<file path="config.mk">
export PLATFORM = asap7
export DESIGN_NAME = vliw_bundle_loader
export DESIGN_NICKNAME = d
export VERILOG_FILES = /design/src/rtl/vliw_pkg.sv /design/src/rtl/vliw_bundle_loader.sv
export SDC_FILE = /design/constraint.sdc
export NUM_CORES = 1
export LEC_CHECK = 0
export BUFFER_PORTS_ARGS = -buffer_cell BUFx2_ASAP7_75t_R
export CAP_MARGIN = 20
export CORE_MARGIN = 1
export CORE_UTILIZATION = 24
export CORNER = TC
export DETAILED_ROUTE_END_ITERATION = 16
export PLACE_DENSITY_LB_ADDON = 0.05
export SLEW_MARGIN = 20
export SYNTH_ARGS = -nofsm -noshare
export SYNTH_HDL_FRONTEND = slang
export SYNTH_SLANG_ARGS = --single-unit
export TNS_END_PERCENT = 30
</file>
<file path="constraint.sdc">
# times in ps, capacitances in fF
create_clock -name clk -period 615 [get_ports clk]
set_input_delay 30.75 -clock clk [delete_from_list [all_inputs] [get_ports clk]]
set_output_delay 30.75 -clock clk [all_outputs]
set_load 1 [all_outputs]
</file>
<file path="src/rtl/vliw_pkg.sv">
// Shared VLIW constants and types: bundle geometry, instruction field widths and the NOP encoding.
package vliw_pkg;

  localparam int SLOTS    = 10;
  localparam int WORD_W   = 32;
  localparam int ADDR_W   = 32;
  localparam int OPCODE_W = 5;
  localparam int REG_W    = 5;

  localparam logic [WORD_W-1:0] NOP_WORD = '0;

  typedef logic [SLOTS-1:0][WORD_W-1:0] bundle_t;

endpackage

</file>
<file path="src/rtl/vliw_bundle_loader.sv">
// Packs a valid/ready stream of slot instructions into SLOTS-wide bundles and writes each
// completed bundle to instruction memory at an auto-incrementing bundle address.
module vliw_bundle_loader #(
  parameter int                SLOTS     = vliw_pkg::SLOTS,
  parameter int                WORD_W    = vliw_pkg::WORD_W,
  parameter int                ADDR_W    = vliw_pkg::ADDR_W,
  parameter logic [ADDR_W-1:0] BASE_ADDR = '0
) (
  input  logic                      clk,
  input  logic                      rst_n,
  input  logic                      cfg_valid,
  input  logic [ADDR_W-1:0]         cfg_addr,
  input  logic                      s_valid,
  output logic                      s_ready,
  input  logic [WORD_W-1:0]         s_data,
  input  logic                      s_last,
  output logic                      imem_we,
  output logic [ADDR_W-1:0]         imem_addr,
  output logic [SLOTS*WORD_W-1:0]   imem_wdata,
  input  logic                      imem_ready,
  output logic                      done,
  output logic [15:0]               bundle_count
);
  import vliw_pkg::*;

  localparam int IDX_W = (SLOTS > 1) ? $clog2(SLOTS) : 1;
  localparam logic [IDX_W-1:0] LAST_IDX = IDX_W'(SLOTS - 1);

  typedef enum logic {FILL, WRITE} state_t;

  state_t                         state;
  logic [IDX_W-1:0]               slot_idx;
  logic [SLOTS-1:0][WORD_W-1:0]   buffer;
  logic [ADDR_W-1:0]              addr;
  logic                           last_flag;
  logic                           cfg_take;

  // A base-address load is only legal between bundles and wins over a word in the same cycle.
  assign cfg_take = (state == FILL) && cfg_valid && (slot_idx == '0);

  always_comb begin
    s_ready = (state == FILL) && !(cfg_valid && (slot_idx == '0));
  end

  assign imem_we    = (state == WRITE);
  assign imem_addr  = addr;
  assign imem_wdata = buffer;

  always_ff @(posedge clk or negedge rst_n) begin
    if (!rst_n) begin
      state        <= FILL;
      slot_idx     <= '0;
      // NOTE: the bundle buffer is reset on purpose: unwritten slots must read as NOP, and the
      // buffer is also cleared after every write so short final bundles are NOP-padded.
      buffer       <= {SLOTS{WORD_W'(NOP_WORD)}};
      addr         <= BASE_ADDR;
      last_flag    <= 1'b0;
      done         <= 1'b0;
      bundle_count <= '0;
    end else begin
      // NOTE: every register here uses non-blocking assignment so all updates see pre-edge values.
      done <= 1'b0;
      case (state)
        FILL: begin
          if (cfg_take) begin
            addr <= cfg_addr;
          end else if (s_valid) begin
            buffer[slot_idx] <= s_data;
            if ((slot_idx == LAST_IDX) || s_last) begin
              state     <= WRITE;
              last_flag <= s_last;
            end else begin
              slot_idx <= slot_idx + IDX_W'(1);
            end
          end
        end
        WRITE: begin
          if (imem_ready) begin
            addr         <= addr + ADDR_W'(1);
            bundle_count <= bundle_count + 16'd1;
            buffer       <= {SLOTS{WORD_W'(NOP_WORD)}};
            slot_idx     <= '0;
            state        <= FILL;
            done         <= last_flag;
          end
        end
        default: state <= FILL;
      endcase
    end
  end

endmodule

</file>
Word-level counts from Yosys, hierarchy flattened:

Index checks and enable logic that the tools add are counted.

* latch bits: 0
* bits in read-only memories: 0
* input port bits: 70
* memory bits (writable): 0
* output and inout bits: 371
* flip-flop bits (word level): 375
* memories: 0

* div/mod/pow operators: 0
* shift-type cells: 0
* $lt $le $gt $ge: 2
* reductions and logical operators: 13
* add/sub/neg operators: 3
* bitwise operators: 2
* multiply operators: 0
* eq/ne operators: 6
* multiplexer cells: 22

Operator list (count)
* $mux W320: 3
* $pmux W320 S2: 1
* $bwmux W320: 1
* $demux W32 S4: 1
* $mux W32: 3
* $pmux W32 S2: 1
* $add A32 B1 Y32 const B: 1
* $add A16 B1 Y16 const B: 1
* $mux W4: 4
* $ne A2 B2 Y1 const B: 5
* $pmux W4 S2: 1
* $reduce_and A4 Y1: 2
* $mux W1: 6
* $logic_and A1 B1 Y1: 5
* $lt A4 B5 Y1 const B: 1
* $add A4 B1 Y4 const B: 1
* $eq A4 B4 Y1 const B: 1
* $ge A4 B1 Y1 const B: 1
* $logic_not A4 Y1: 1
* $reduce_and A2 Y1: 2
* $reduce_and A3 Y1: 1
* $not A1 Y1: 2
* $pmux W1 S2: 1
* $logic_not A1 Y1: 1
* $logic_or A1 B1 Y1: 1

Depth between registers and ports, before layout:

Gate-level depths: netlist of run 1.

* depth after elaboration: 8
* mapped depth: 7
* mapped depth without buffers: 5

Worst setup path after synthesis of run 1:

Ideal clock, no wire load.

* kind: register to register
* start point: reg bundle_count[0]
* end point: reg bundle_count[15]
* data arrival time: 288.8 ps
* setup time: 24.6 ps
* period minus slack after synthesis: 313.4 ps
* stages on the path, launching flop included: 6
* slack: 301.6 ps
* required time: 590.4 ps
* cell sequence: DFFASRHQNx1 > OR4x1 > OR4x1 > OR5x1 > OR5x1 > XNOR2x1

* word-level cells in the longest chain between the ends: 1

Ends and longest elaborated chain
* start: declaration: line vliw_bundle_loader.sv:22 `output logic [15:0] bundle_count`
* start signal: assignment: line vliw_bundle_loader.sv:80 `bundle_count <= bundle_count + 16'd1;`
* $add A16 B1 Y16: line vliw_bundle_loader.sv:80

No other way between the ends.
A chain may end at the register's enable or synchronous reset.

Worst setup path in the final report of run 1:

* start point: reg slot_idx[0]
* end point: reg buffer (netlist bit imem_wdata[306])

* word-level cells in the longest chain between the ends: 8
* elaborated cells between the ends (all ways): 13
* those cells by class: order compare (2); eq/ne (1); mux (6); reduce/logical (4)

Ends and longest elaborated chain
* start: declaration: line vliw_bundle_loader.sv:32 `logic [IDX_W-1:0] slot_idx;`
* start signal: assignment: line vliw_bundle_loader.sv:73 `slot_idx <= slot_idx + IDX_W'(1);`
* $lt A4 B5 Y1 (not written as such) or $ge A4 B1 Y1 (tied branches): line vliw_bundle_loader.sv:68 `buffer[slot_idx] <= s_data;`
* $logic_and A1 B1 Y1 (not written as such): line vliw_bundle_loader.sv:68
* $mux W32 (not written as such): line vliw_bundle_loader.sv:68
* $demux W32 S4: line vliw_bundle_loader.sv:68
* $bwmux W320: line vliw_bundle_loader.sv:68
* $mux W320: line vliw_bundle_loader.sv:67 `end else if (s_valid) begin`
* $mux W320: line vliw_bundle_loader.sv:65 `if (cfg_take) begin`
* $pmux W320 S2: line vliw_bundle_loader.sv:63 `case (state)`
* end signal: assignment: line vliw_bundle_loader.sv:55 `buffer <= {SLOTS{WORD_W'(NOP_WORD)}};`
* end signal: indexed assignment: line vliw_bundle_loader.sv:68
* end signal: assignment: line vliw_bundle_loader.sv:81 `buffer <= {SLOTS{WORD_W'(NOP_WORD)}};`
* end: declaration: line vliw_bundle_loader.sv:33 `logic [SLOTS-1:0][WORD_W-1:0] buffer;`

Several ways; a longest one is shown, not always the timed one. The select of a mux whose other input is x is not followed.

==> summary.md, run 1 <==
| Metric | Value |
|---|---|
| Status | finished, final reports clean |
| Pre-CTS worst setup slack | 157 ps |
| Gate count after technology mapping | 1478 |
| Reg clk slew, reported paths | 16 ps |
| 1st-iter DRT viols | 566 |
| Worst-Margin Slew | 234 ps |
| Area Overhead vs Synth | 31.4% |
| Commonest cells after routing, fill and taps aside | 624 x BUFx2, 388 x INVx1, 375 x DFFASRHQNx1, 375 x TIEHIx1, 324 x AO32x1 |
| Post-CTS setup buffer count | 0 |
| Critical path arrival | 614 ps |
| WL M4 | 897 um |
| Nets@finish | 2452 |
| M3 Use GR | 18.1% |
| Worst r2r src | slot_idx[0] |
| Root Buffer | BUFx8 |
| Antenna cells | 0 |
| First-pass GRT wire length | 12.1 mm |
| Total Power | 0.00270 W |
| Vias | 19730 |
| Critical path endpoint category | register |
| Die Span Y | 33.3 um |
| Seq/Total Area, Yosys | 60.6% |
| H-tree Lvls | 1 |
| Buffers added on ports | 440 |
| Worst Reg-to-Reg Cells | 8 |
| Most used cell, CP | BUFx24 |
| Post-synth top area share | 60.6% |
| Worst EP required | 701 ps |
| Largest area contributor in the netlist | DFFASRHQNx1 |
| Routability cong. | 0.556 |
| Clk Latency, worst-skew pair | 99 ps |
| Critical path's top delay family | buffers and inverters |
| Die Width | 33.3 um |
| Post-DP HPWL | 5.72 mm |
| Synth Register Bits | 375 |
| R2R setup slack | 87 ps |
| CTS tree | done |
| Die area | 0.00111 mm2 |
| Worst Clk Skew | 10.1 ps |
| Grt M2 use | 21.4% |
| Pwr/cell area | 8760 mW/mm2 |
| M3 wire len | 4.11 mm |
| Largest cells by area after synthesis | DFFASRHQNx1 61%, AO32x1 16%, INVx1 7.2% |
| Commonest non-fill, non-tap cell in the layout | BUFx2 |
| GRT Overall Usage | 9.15% |
| Mapped cell area | 235 um2 |
| Row count | 115 |
| Worst-path maximum fanout | 88 |
| Avg Cell Area, Syn | 0.159 um2 |
| Clk sinks | 375 |
| Clock Path Buffers | 3 |
| Top Ports | 441 |
| Vias in the first global route | 17195 |
| Ys flop type | DFFASRHQNx1 |
| WL M2 | 3.50 mm |
| Distinct cells, synth | 36 |
| Peak supply drop | 2290 uV |
| RSZ-0062 raised after global routing | false |
| # setup viols final | 0 |
| Max-slew headroom | 26.9% |
| Syn. warnings | 1 |
| Initial Util | 24.2% |
| Async SR Flop Fraction | 100% |
| Routed WL | 8.78 mm |
| Worst path bufs/invs | 4 |
| Fin crit period | 528 ps |
| Crit start category | register |
| GRT overflow | 0 |
| Fmax | 1900 MHz |
| Critical path type | register to register |
| Drt first pass iters | 5 |
| Hold Fails Final Rpt | 0 |
| CP max stage delay | 94 ps |
| Hold_ws | 6.01 ps |
| Hold crit path type | input pin to async pin |
| Post-route ant nets | 0 |
| Slew Viols, Final | 0 |
| Worst setup margin | 87.5 ps |
| R2R Path End | imem_wdata[306] |
| Max_cap viols | 0 |
| Critical Path, Cell by Cell | AND4x1 -> BUFx3 -> NAND2x1 -> AND3x1 -> BUFx10 -> BUFx24 -> BUFx24 -> AO32x1 |
| Final Cycle Share | 85.8% |
| TritonCTS Buffers | 24 |
| Layout cell share with drive strength beyond 1 | 32.6% |
| Pleak | 206 nW |
| Global route hottest layer | M2 |
| Slowest stage cell, crit path | DFFASRHQNx1 |
| Final TNS setup | 0 ps |
| Post-DR vias/cell | 7.35 |
| Cts hold-fix bufs | 182 |
| DRC viols | 0 |
| Largest net degree at the start of global routing | 211 |
| Core Box Area | 969 um2 |
| DR WL/cell | 3.27 um |
| M4 usage | 3.63% |
==> cell type report <==
cell class | instances | area, um2
clock buffer | 35 | 8.84
clock inverter | 7 | 0.831
fill | 4654 | 661
inverter | 389 | 17.0
multi-input combinational | 563 | 64.4
sequential | 375 | 142
tap | 288 | 8.40
tie | 375 | 16.4
timing repair buffer | 654 | 50.2
==> sequential cells by signal, summed over array words and instances, names as in the netlist <==
name,count
bundle_count,16
last_flag,1
imem_addr,32
done,1
slot_idx,4
imem_we,1
imem_wdata,320
==> worst max path at each step <==
stage                         start               end  slack [ps]  cells past startpoint
finish                  slot_idx[0]   imem_wdata[306]          87                      8
global route            slot_idx[0]   imem_wdata[116]          68                      8
CTS                     slot_idx[0]   imem_wdata[106]         151                      7
detailed placement      slot_idx[0]    imem_wdata[52]         157                      6
global placement        slot_idx[0]   imem_wdata[270]         174                      6
floorplan           bundle_count[0]  bundle_count[15]         302                      5
==> cell usage after synthesis (2+ instances only) <==
cell,instances
OR5x1,12
OAI22x1,2
NOR2x1,11
OA211x2,5
BUFx3,3
AO32x1,324
INVx1,388
AOI22x1,3
AOI21x1,8
OA222x2,15
OR4x1,21
AO221x1,5
AO222x2,4
OR3x1,18
NOR3x1,6
AND3x1,12
OA21x2,14
XNOR2x2,12
OR2x2,16
AO21x1,24
OA22x2,3
AND2x2,14
DFFASRHQNx1,375
NAND2x1,13
BUFx2,146
OAI21x1,7
AND4x1,8
==> kinds of logic (layout without fill, tap and decap cells) <==
| family | after synthesis | after routing | share of synthesized area, % |
|---|---|---|---|
| AOI/OAI and AO/OA | 418 | 418 | 21.1 |
| xor gates and xnor gates | 13 | 13 | 0.895 |
| buffers and inverters | 539 | 1085 | 12.0 |
| DFF | 375 | 375 | 60.6 |
| other | 1 | 375 | 0.0186 |
| and+or+nand+nor | 132 | 132 | 5.45 |
==> report_power, final <==
part / leakage [nW] / total, W / internal (W) / switching, W
Combinational: 135 / 0.00110 / 0.000511 / 0.000588
Clock: 14.3 / 0.000578 / 0.000304 / 0.000274
Sequential: 56.3 / 0.00102 / 0.000903 / 0.000121
Total: 206 / 0.00270 / 0.00172 / 0.000983
==> routing by layer <==
metal / share of wire [%] / vias up
M5: 2.9 / 4
M6: 0 / 2
M3: 47 / 1274
M1: - / 6626
M2: 40 / 11555
M7: 0.091 / -
M4: 10 / 269
==> per-stage QoR <==
step,utilization (%),std cells,cell area (um2)
floorplan,-,1852,251
global placement,29.3,2458,283
detailed placement,29.3,2458,283
CTS,31.6,2682,307
global route,31.8,2686,308
finish,31.8,2686,308
==> tightest hold or removal path: stages <==
cell	delay [ps]
BUFx2	13
BUFx2	15
BUFx2	16
BUFx8	24
BUFx6f	29
Power figures use the tool's default switching activity.
==> inputs of run 2 (changes only) <==
==> constraint.sdc (replaced) <==
# times in ps, capacitances in fF
create_clock -name clk -period 450 [get_ports clk]
set_input_delay 22.5 -clock clk [delete_from_list [all_inputs] [get_ports clk]]
set_output_delay 22.5 -clock clk [all_outputs]
set_load 1 [all_outputs]
==> summary.md, run 2 (synthesized netlist as in run 1, its figures left out) <==
| Metric | Value |
|---|---|
| Status | finished, final reports clean |
| Sw frac | 36.3% (-0.041 points) |
| Critical path type | register to register |
| Crit start category | register |
| Critical path arrival | 479 ps (-135 ps) |
| Antenna cells | 0 (unchanged) |
| Final TNS setup | 0 ps (unchanged) |
| Reg clk slew, reported paths | 15 ps (about the same) |
| Worst EP required | 529 ps (-172 ps) |
| Root Buffer | BUFx8 |
| WL M2 | 3.55 mm (+1.3%) |
| Final Cycle Share | 88.9% (+3.1 points) |
| Max-slew headroom | 36.6% (+9.7 points) |
| First-pass GRT wire length | 12.3 mm (+1.3%) |
| TritonCTS Buffers | 24 (unchanged) |
| Worst-path maximum fanout | 12 (-86%) |
| Core Box Area | 969 um2 (unchanged) |
| Commonest cells after routing, fill and taps aside | 692 x BUFx2, 388 x INVx1, 375 x DFFASRHQNx1, 375 x TIEHIx1, 324 x AO32x1 |
| Post-DP HPWL | 5.92 mm (+3.6%) |
| Routability cong. | 0.557 (+0.16%) |
| Psw | 0.00136 W (+38%) |
| Post-DR vias/cell | 7.27 (-1.0%) |
| Top Ports | 441 (unchanged) |
| Critical path endpoint category | register |
| # setup viols final | 0 (unchanged) |
| Post-route ant nets | 0 (unchanged) |
| Design area | 314 um2 (+1.9%) |
| Vias in the first global route | 17948 (+4.4%) |
| Vias | 20193 (+2.3%) |
| Nets@finish | 2543 (+3.7%) |
| GRT overflow | 0 (unchanged) |
| GRT Overall Usage | 9.16% (+0.012 points) |
| H-tree Lvls | 1 (unchanged) |
| Grt M2 use | 21.9% (+0.50 points) |
| Row count | 115 (unchanged) |
| M4 usage | 3.25% (-0.38 points) |
| M3 wire len | 4.11 mm (unchanged) |
| Max_cap viols | 0 (unchanged) |
| Fmax | 2500 MHz (+32%) |
| Layout cell share with drive strength beyond 1 | 35.0% (+2.5 points) |
| Worst-Margin Slew | 203 ps (-30.9 ps) |
| Hold Fails Final Rpt | 0 (unchanged) |
| Clock Path Buffers | 3 (unchanged) |
| Internal power | 0.00238 W (+39%) |
| Area Overhead vs Synth | 33.8% |
| Sequential fraction of design power | 37.2% (-0.7 points) |
| Fillcell total | 4777 (+2.6%) |
| Clk Latency, worst-skew pair | 101 ps (+2 ps) |
| Combinational power share | 41.5% (+0.8 points) |
| Worst setup margin | 49.9 ps (-37.6 ps) |
| Hold crit path type | input pin to async pin |
| Clk sinks | 375 (unchanged) |
| Fin crit period | 400 ps (-127 ps) |
| Peak supply drop | 3110 uV (+36%) |
| Clock power frac | 21.3% (about the same) |
| 1st-iter DRT viols | 602 (+6.4%) |
| Die Width | 33.3 um (unchanged) |
| Pwr/cell area | 11900 mW/mm2 (+36%) |
| Worst Clk Skew | 7.14 ps (-2.99 ps) |
| WL M4 | 848 um (-5.5%) |
| DRC viols | 0 (unchanged) |
| DR WL/cell | 3.14 um (-3.8%) |
| Cell Area, Placed | 286 um2 (+0.87%) |
| Global route hottest layer | M2 |
| Commonest non-fill, non-tap cell in the layout | BUFx2 |
| Drt first pass iters | 4 (-1) |
| Largest net degree at the start of global routing | 93 (-56%) |
| Die Span Y | 33.3 um (unchanged) |
| Pre-CTS worst setup slack | 69.1 ps (-87.8 ps) |
| Die area | 0.00111 mm2 (unchanged) |
| CTS tree | done |
| M3 Use GR | 18.3% (+0.15 points) |
| Slew Viols, Final | 0 (unchanged) |
| RSZ-0062 raised after global routing | false |
| Buffers added on ports | 440 (unchanged) |
| Number of flip-flops in the largest register | 320 (unchanged) |
| Pleak | 213 nW (+3.5%) |
| Routed WL | 8.73 mm (-0.55%) |
| Initial Util | 24.2% (unchanged) |
-- run 2: cell count changes in the layout (fill, tap and decap cells not counted), sizes merged --
cell / delta
BUF: +90
INV: +1
-- run 2: power groups by stage --
| stage | clock [W] | sequential, W | combinational, W |
|---|---|---|---|
| 6_report | 0.000798 | 0.00139 | 0.00155 |
| 5_1_grt | 0.000845 | 0.00141 | 0.00166 |
| 4_1_cts | 0.000815 | 0.00140 | 0.00158 |
| 3_5_place_dp | 0 | 0.00141 | 0.00147 |
| 3_3_place_gp | 0 | 0.00142 | 0.00146 |
| 2_1_floorplan | 0 | 0.00139 | 0.000880 |
-- run 2: worst max-delay path, stage by stage (launching register included) --
cell and delay (ps):
DFFASRHQNx1 85, AND4x1 64, AO221x1 72, AO21x1 66, BUFx6f 37, AO32x1 30, BUFx2 18
-- run 2: final timing paths --
| kind | start | endpoint | slack (ps) | cells after the start |
|---|---|---|---|---|
| max | slot_idx[1] | imem_wdata[73] | 50 | 6 |
| max in group asynchronous | rst_n | imem_wdata[146] | 330 | 6 |
| min | rst_n | done | 3 | 5 |
| max reg2reg | slot_idx[1] | imem_wdata[73] | 50 | 6 |
| min reg2reg | last_flag | done | 57 | 1 |
| min in group clk | s_data[23] | imem_wdata[87] | 5 | 4 |
-- run 2: repair_timing --
action	CTS	global route
setup buffers	0	0
hold endpoints to repair	519	0
hold buffers	250	0
-- run 2: layer usage --
metal  vias to the layer above  share of wire [%]
M5                           0                2.5
M6                           0                  0
M2                       11841                 41
M1                        6808                  -
M3                        1286                 47
M4                         258                9.7
M7                           -                  0
-- run 2: stage by stage --
| step | utilization, % | hold slack [ps] | cells | total power [W] |
|---|---|---|---|---|
| floorplan | - | 1.34 | 1852 | 0.00227 |
| finish | 32.4 | 2.92 | 2777 | 0.00374 |
| detailed placement | 29.5 | 39.7 | 2485 | 0.00288 |
| global placement | 29.5 | 39.7 | 2485 | 0.00288 |
| global route | 32.4 | 0.399 | 2777 | 0.00391 |
| CTS | 32.4 | 0.164 | 2777 | 0.00379 |
-- run 2: layout make-up --
| type | count | area, um2 | share of cell area (%) |
|---|---|---|---|
| tie cells | 375 | 16.4 | 5.22 |
| well taps | 288 | 8.40 | 2.67 |
| inverters | 389 | 17.0 | 5.42 |
| flip-flops and latches | 375 | 142 | 45.3 |
| multi-input cells | 563 | 64.4 | 20.5 |
| clock inverters | 8 | 1.06 | 0.339 |
| repair buffers | 745 | 55.9 | 17.8 |
| clock buffers | 34 | 8.72 | 2.78 |
==> inputs of run 3 (changes only) <==
--- a/config.mk
+++ b/config.mk
@@ -8,8 +8,9 @@
 export BUFFER_PORTS_ARGS = -buffer_cell BUFx2_ASAP7_75t_R
 export CAP_MARGIN = 20
 export CORE_MARGIN = 1
-export CORE_UTILIZATION = 24
+export CORE_UTILIZATION = 50
 export CORNER = TC
+export CTS_BUF_LIST = BUFx2_ASAP7_75t_R
 export DETAILED_ROUTE_END_ITERATION = 16
 export PLACE_DENSITY_LB_ADDON = 0.05
 export SLEW_MARGIN = 20
==> summary.md, run 3 (synthesized netlist as in run 1, its figures left out) <==
| Metric | Value |
|---|---|
| Max-slew headroom | 29.7% (-6.9 points) |
| Fillcell total | 2401 (-50%) |
| Initial Util | 50.9% (+27 points) |
| Design area | 312 um2 (-0.65%) |
| Worst-Margin Slew | 225 ps (+22.1 ps) |
| Commonest cells after routing, fill and taps aside | 858 x BUFx2, 388 x INVx1, 375 x DFFASRHQNx1, 375 x TIEHIx1, 324 x AO32x1 |
| Crit start category | register |
| Final TNS setup | 0 ps (unchanged) |
| Worst EP required | 537 ps (+8 ps) |
| Largest net degree at the start of global routing | 192 (+110%) |
| Drt first pass iters | 6 (+2) |
| First-pass GRT wire length | 10.6 mm (-13%) |
| Vias in the first global route | 18189 (+1.3%) |
| # setup viols final | 0 (unchanged) |
| Slew Viols, Final | 0 (unchanged) |
| Final Core Density | 67.7% (+35 points) |
| Die Span Y | 23.7 um (-29%) |
| Number of flip-flops in the largest register | 320 (unchanged) |
| H-tree Lvls | 3 (+2) |
| Critical path type | register to register |
| Fin crit period | 429 ps (+28.8 ps) |
| Critical path endpoint category | register |
| CP max stage delay | 87 ps (+2 ps) |
| R2R setup slack | 21 ps (-29 ps) |
| WL M2 | 2.18 mm (-39%) |
| Worst Reg-to-Reg Cells | 6 (unchanged) |
| Row count | 79 (-31%) |
| Post-DP HPWL | 4.76 mm (-20%) |
| Reg clk slew, reported paths | 27 ps (+12 ps) |
| R2R Path End | imem_wdata[9] |
| Layout cell share with drive strength beyond 1 | 38.1% (+3.0 points) |
| GRT Overall Usage | 15.3% (+6.1 points) |
| Clk Latency, worst-skew pair | 107 ps (+6 ps) |
| Buffers added on ports | 440 (unchanged) |
| Post-route ant nets | 0 (unchanged) |
| DRC viols | 0 (unchanged) |
| Worst r2r src | slot_idx[1] |
| Pwr/cell area | 11200 mW/mm2 (-5.6%) |
| Root Buffer | BUFx2 |
| Antenna cells | 0 (unchanged) |
| Critical path's top delay family | compound AO/OA/AOI/OAI gates |
| Peak supply drop | 5600 uV (+80%) |
| Clk sinks | 375 (unchanged) |
| Die area | 560 um2 (-49%) |
| Cell Area, Placed | 281 um2 (-1.9%) |
| Hold crit path type | input pin to async pin |
| GRT overflow | 0 (unchanged) |
| Final Cycle Share | 95.3% (+6.4 points) |
| Max_cap viols | 0 (unchanged) |
| Critical path arrival | 516 ps (+37 ps) |
| Worst path bufs/invs | 2 (unchanged) |
| Slowest stage cell, crit path | DFFASRHQNx1 |
| Top Ports | 441 (unchanged) |
| Worst-path maximum fanout | 22 (+10) |
| Pleak | 208 nW (-2.1%) |
| Nets@finish | 2640 (+3.8%) |
| Fmax | 2330 MHz (-6.7%) |
| Core Box Area | 461 um2 (-52%) |
| DR WL/cell | 2.64 um (-16%) |
| Worst Clk Skew | 10.9 ps (+3.79 ps) |
| 1st-iter DRT viols | 774 (+29%) |
| Routed WL | 7.30 mm (-16%) |
| TritonCTS Buffers | 67 (+180%) |
| Area Overhead vs Synth | 33.0% |
| RSZ-0062 raised after global routing | false |
| CTS tree | done |
| Critical Path, Cell by Cell | AND4x1 -> AO221x1 -> AO21x1 -> BUFx3 -> AO32x1 -> BUFx2 |
| Hold Fails Final Rpt | 0 (unchanged) |
| Die Width | 23.7 um (-29%) |
| Post-DR vias/cell | 7.56 (+4.0%) |
| Routability cong. | 0.572 (+2.6%) |
| Commonest non-fill, non-tap cell in the layout | BUFx2 |
| Clock Path Buffers | 3 (unchanged) |
| Status | finished, final reports clean |
| M3 wire len | 3.53 mm (-14%) |
| WL M4 | 1.29 mm (+52%) |
| Vias | 20944 (+3.7%) |
## run 3: repair_timing
| action | CTS | global route |
|---|---|---|
| hold endpoints to repair | 736 | 105 |
| setup buffers | 0 | 0 |
| resized for setup | 0 | 0 |
| hold buffers | 295 | 29 |
## run 3: metal layers
| metal | vias to the layer above | track usage, % | share of wire (%) |
|---|---|---|---|
| M1 | 7028 | - | - |
| M2 | 11325 | 34.6 | 30 |
| M3 | 2246 | 30.4 | 48 |
| M4 | 341 | 6.05 | 18 |
| M5 | 4 | 4.48 | 4.1 |
| M6 | 0 | 0.143 | 0.096 |
| M7 | - | 0 | 0 |
## run 3: worst max path at each step
stage	from	endpoint	slack (ps)	cells past startpoint
after floorplan	bundle_count[0]	bundle_count[15]	137	5
after global placement	slot_idx[1]	imem_wdata[3]	60	5
after detailed placement	slot_idx[1]	imem_wdata[99]	50	5
after CTS	slot_idx[1]	imem_wdata[9]	30	6
after global routing	slot_idx[1]	imem_wdata[9]	11	6
final	slot_idx[1]	imem_wdata[9]	21	6
## run 3: metrics by stage
stage,power (W),hold slack [ps],setup WS (ps),std cells
after floorplan,0.00227,1.34,137,1852
final,0.00351,11.4,21.1,2769
after CTS,0.00349,0.00844,30.4,2740
after global placement,0.00280,32.9,59.5,2335
after global routing,0.00363,0.539,11.1,2769
after detailed placement,0.00282,32.5,50.3,2335
## run 3: worst min-delay path: cells and delay by family
family / cells / cell delay (ps)
buffers and inverters: 6 / 135
## run 3: area by class of cell
type                    instances  area (um2)  share of cell area (%)
well taps                     158        4.61                    1.48
clock inverters                15       0.889                   0.285
flip-flops and latches        375         142                    45.6
repair buffers                799        59.6                    19.1
inverters                     389        17.0                    5.46
clock buffers                  95        6.93                    2.22
tie cells                     375        16.4                    5.26
multi-input cells             563        64.4                    20.6
## run 3: power breakdown
| part | leakage (nW) | internal (W) | switching (W) |
|---|---|---|---|
| Combinational | 145 | 0.000738 | 0.000803 |
| Clock | 7.27 | 0.000215 | 0.000361 |
| Sequential | 56.3 | 0.00123 | 0.000164 |
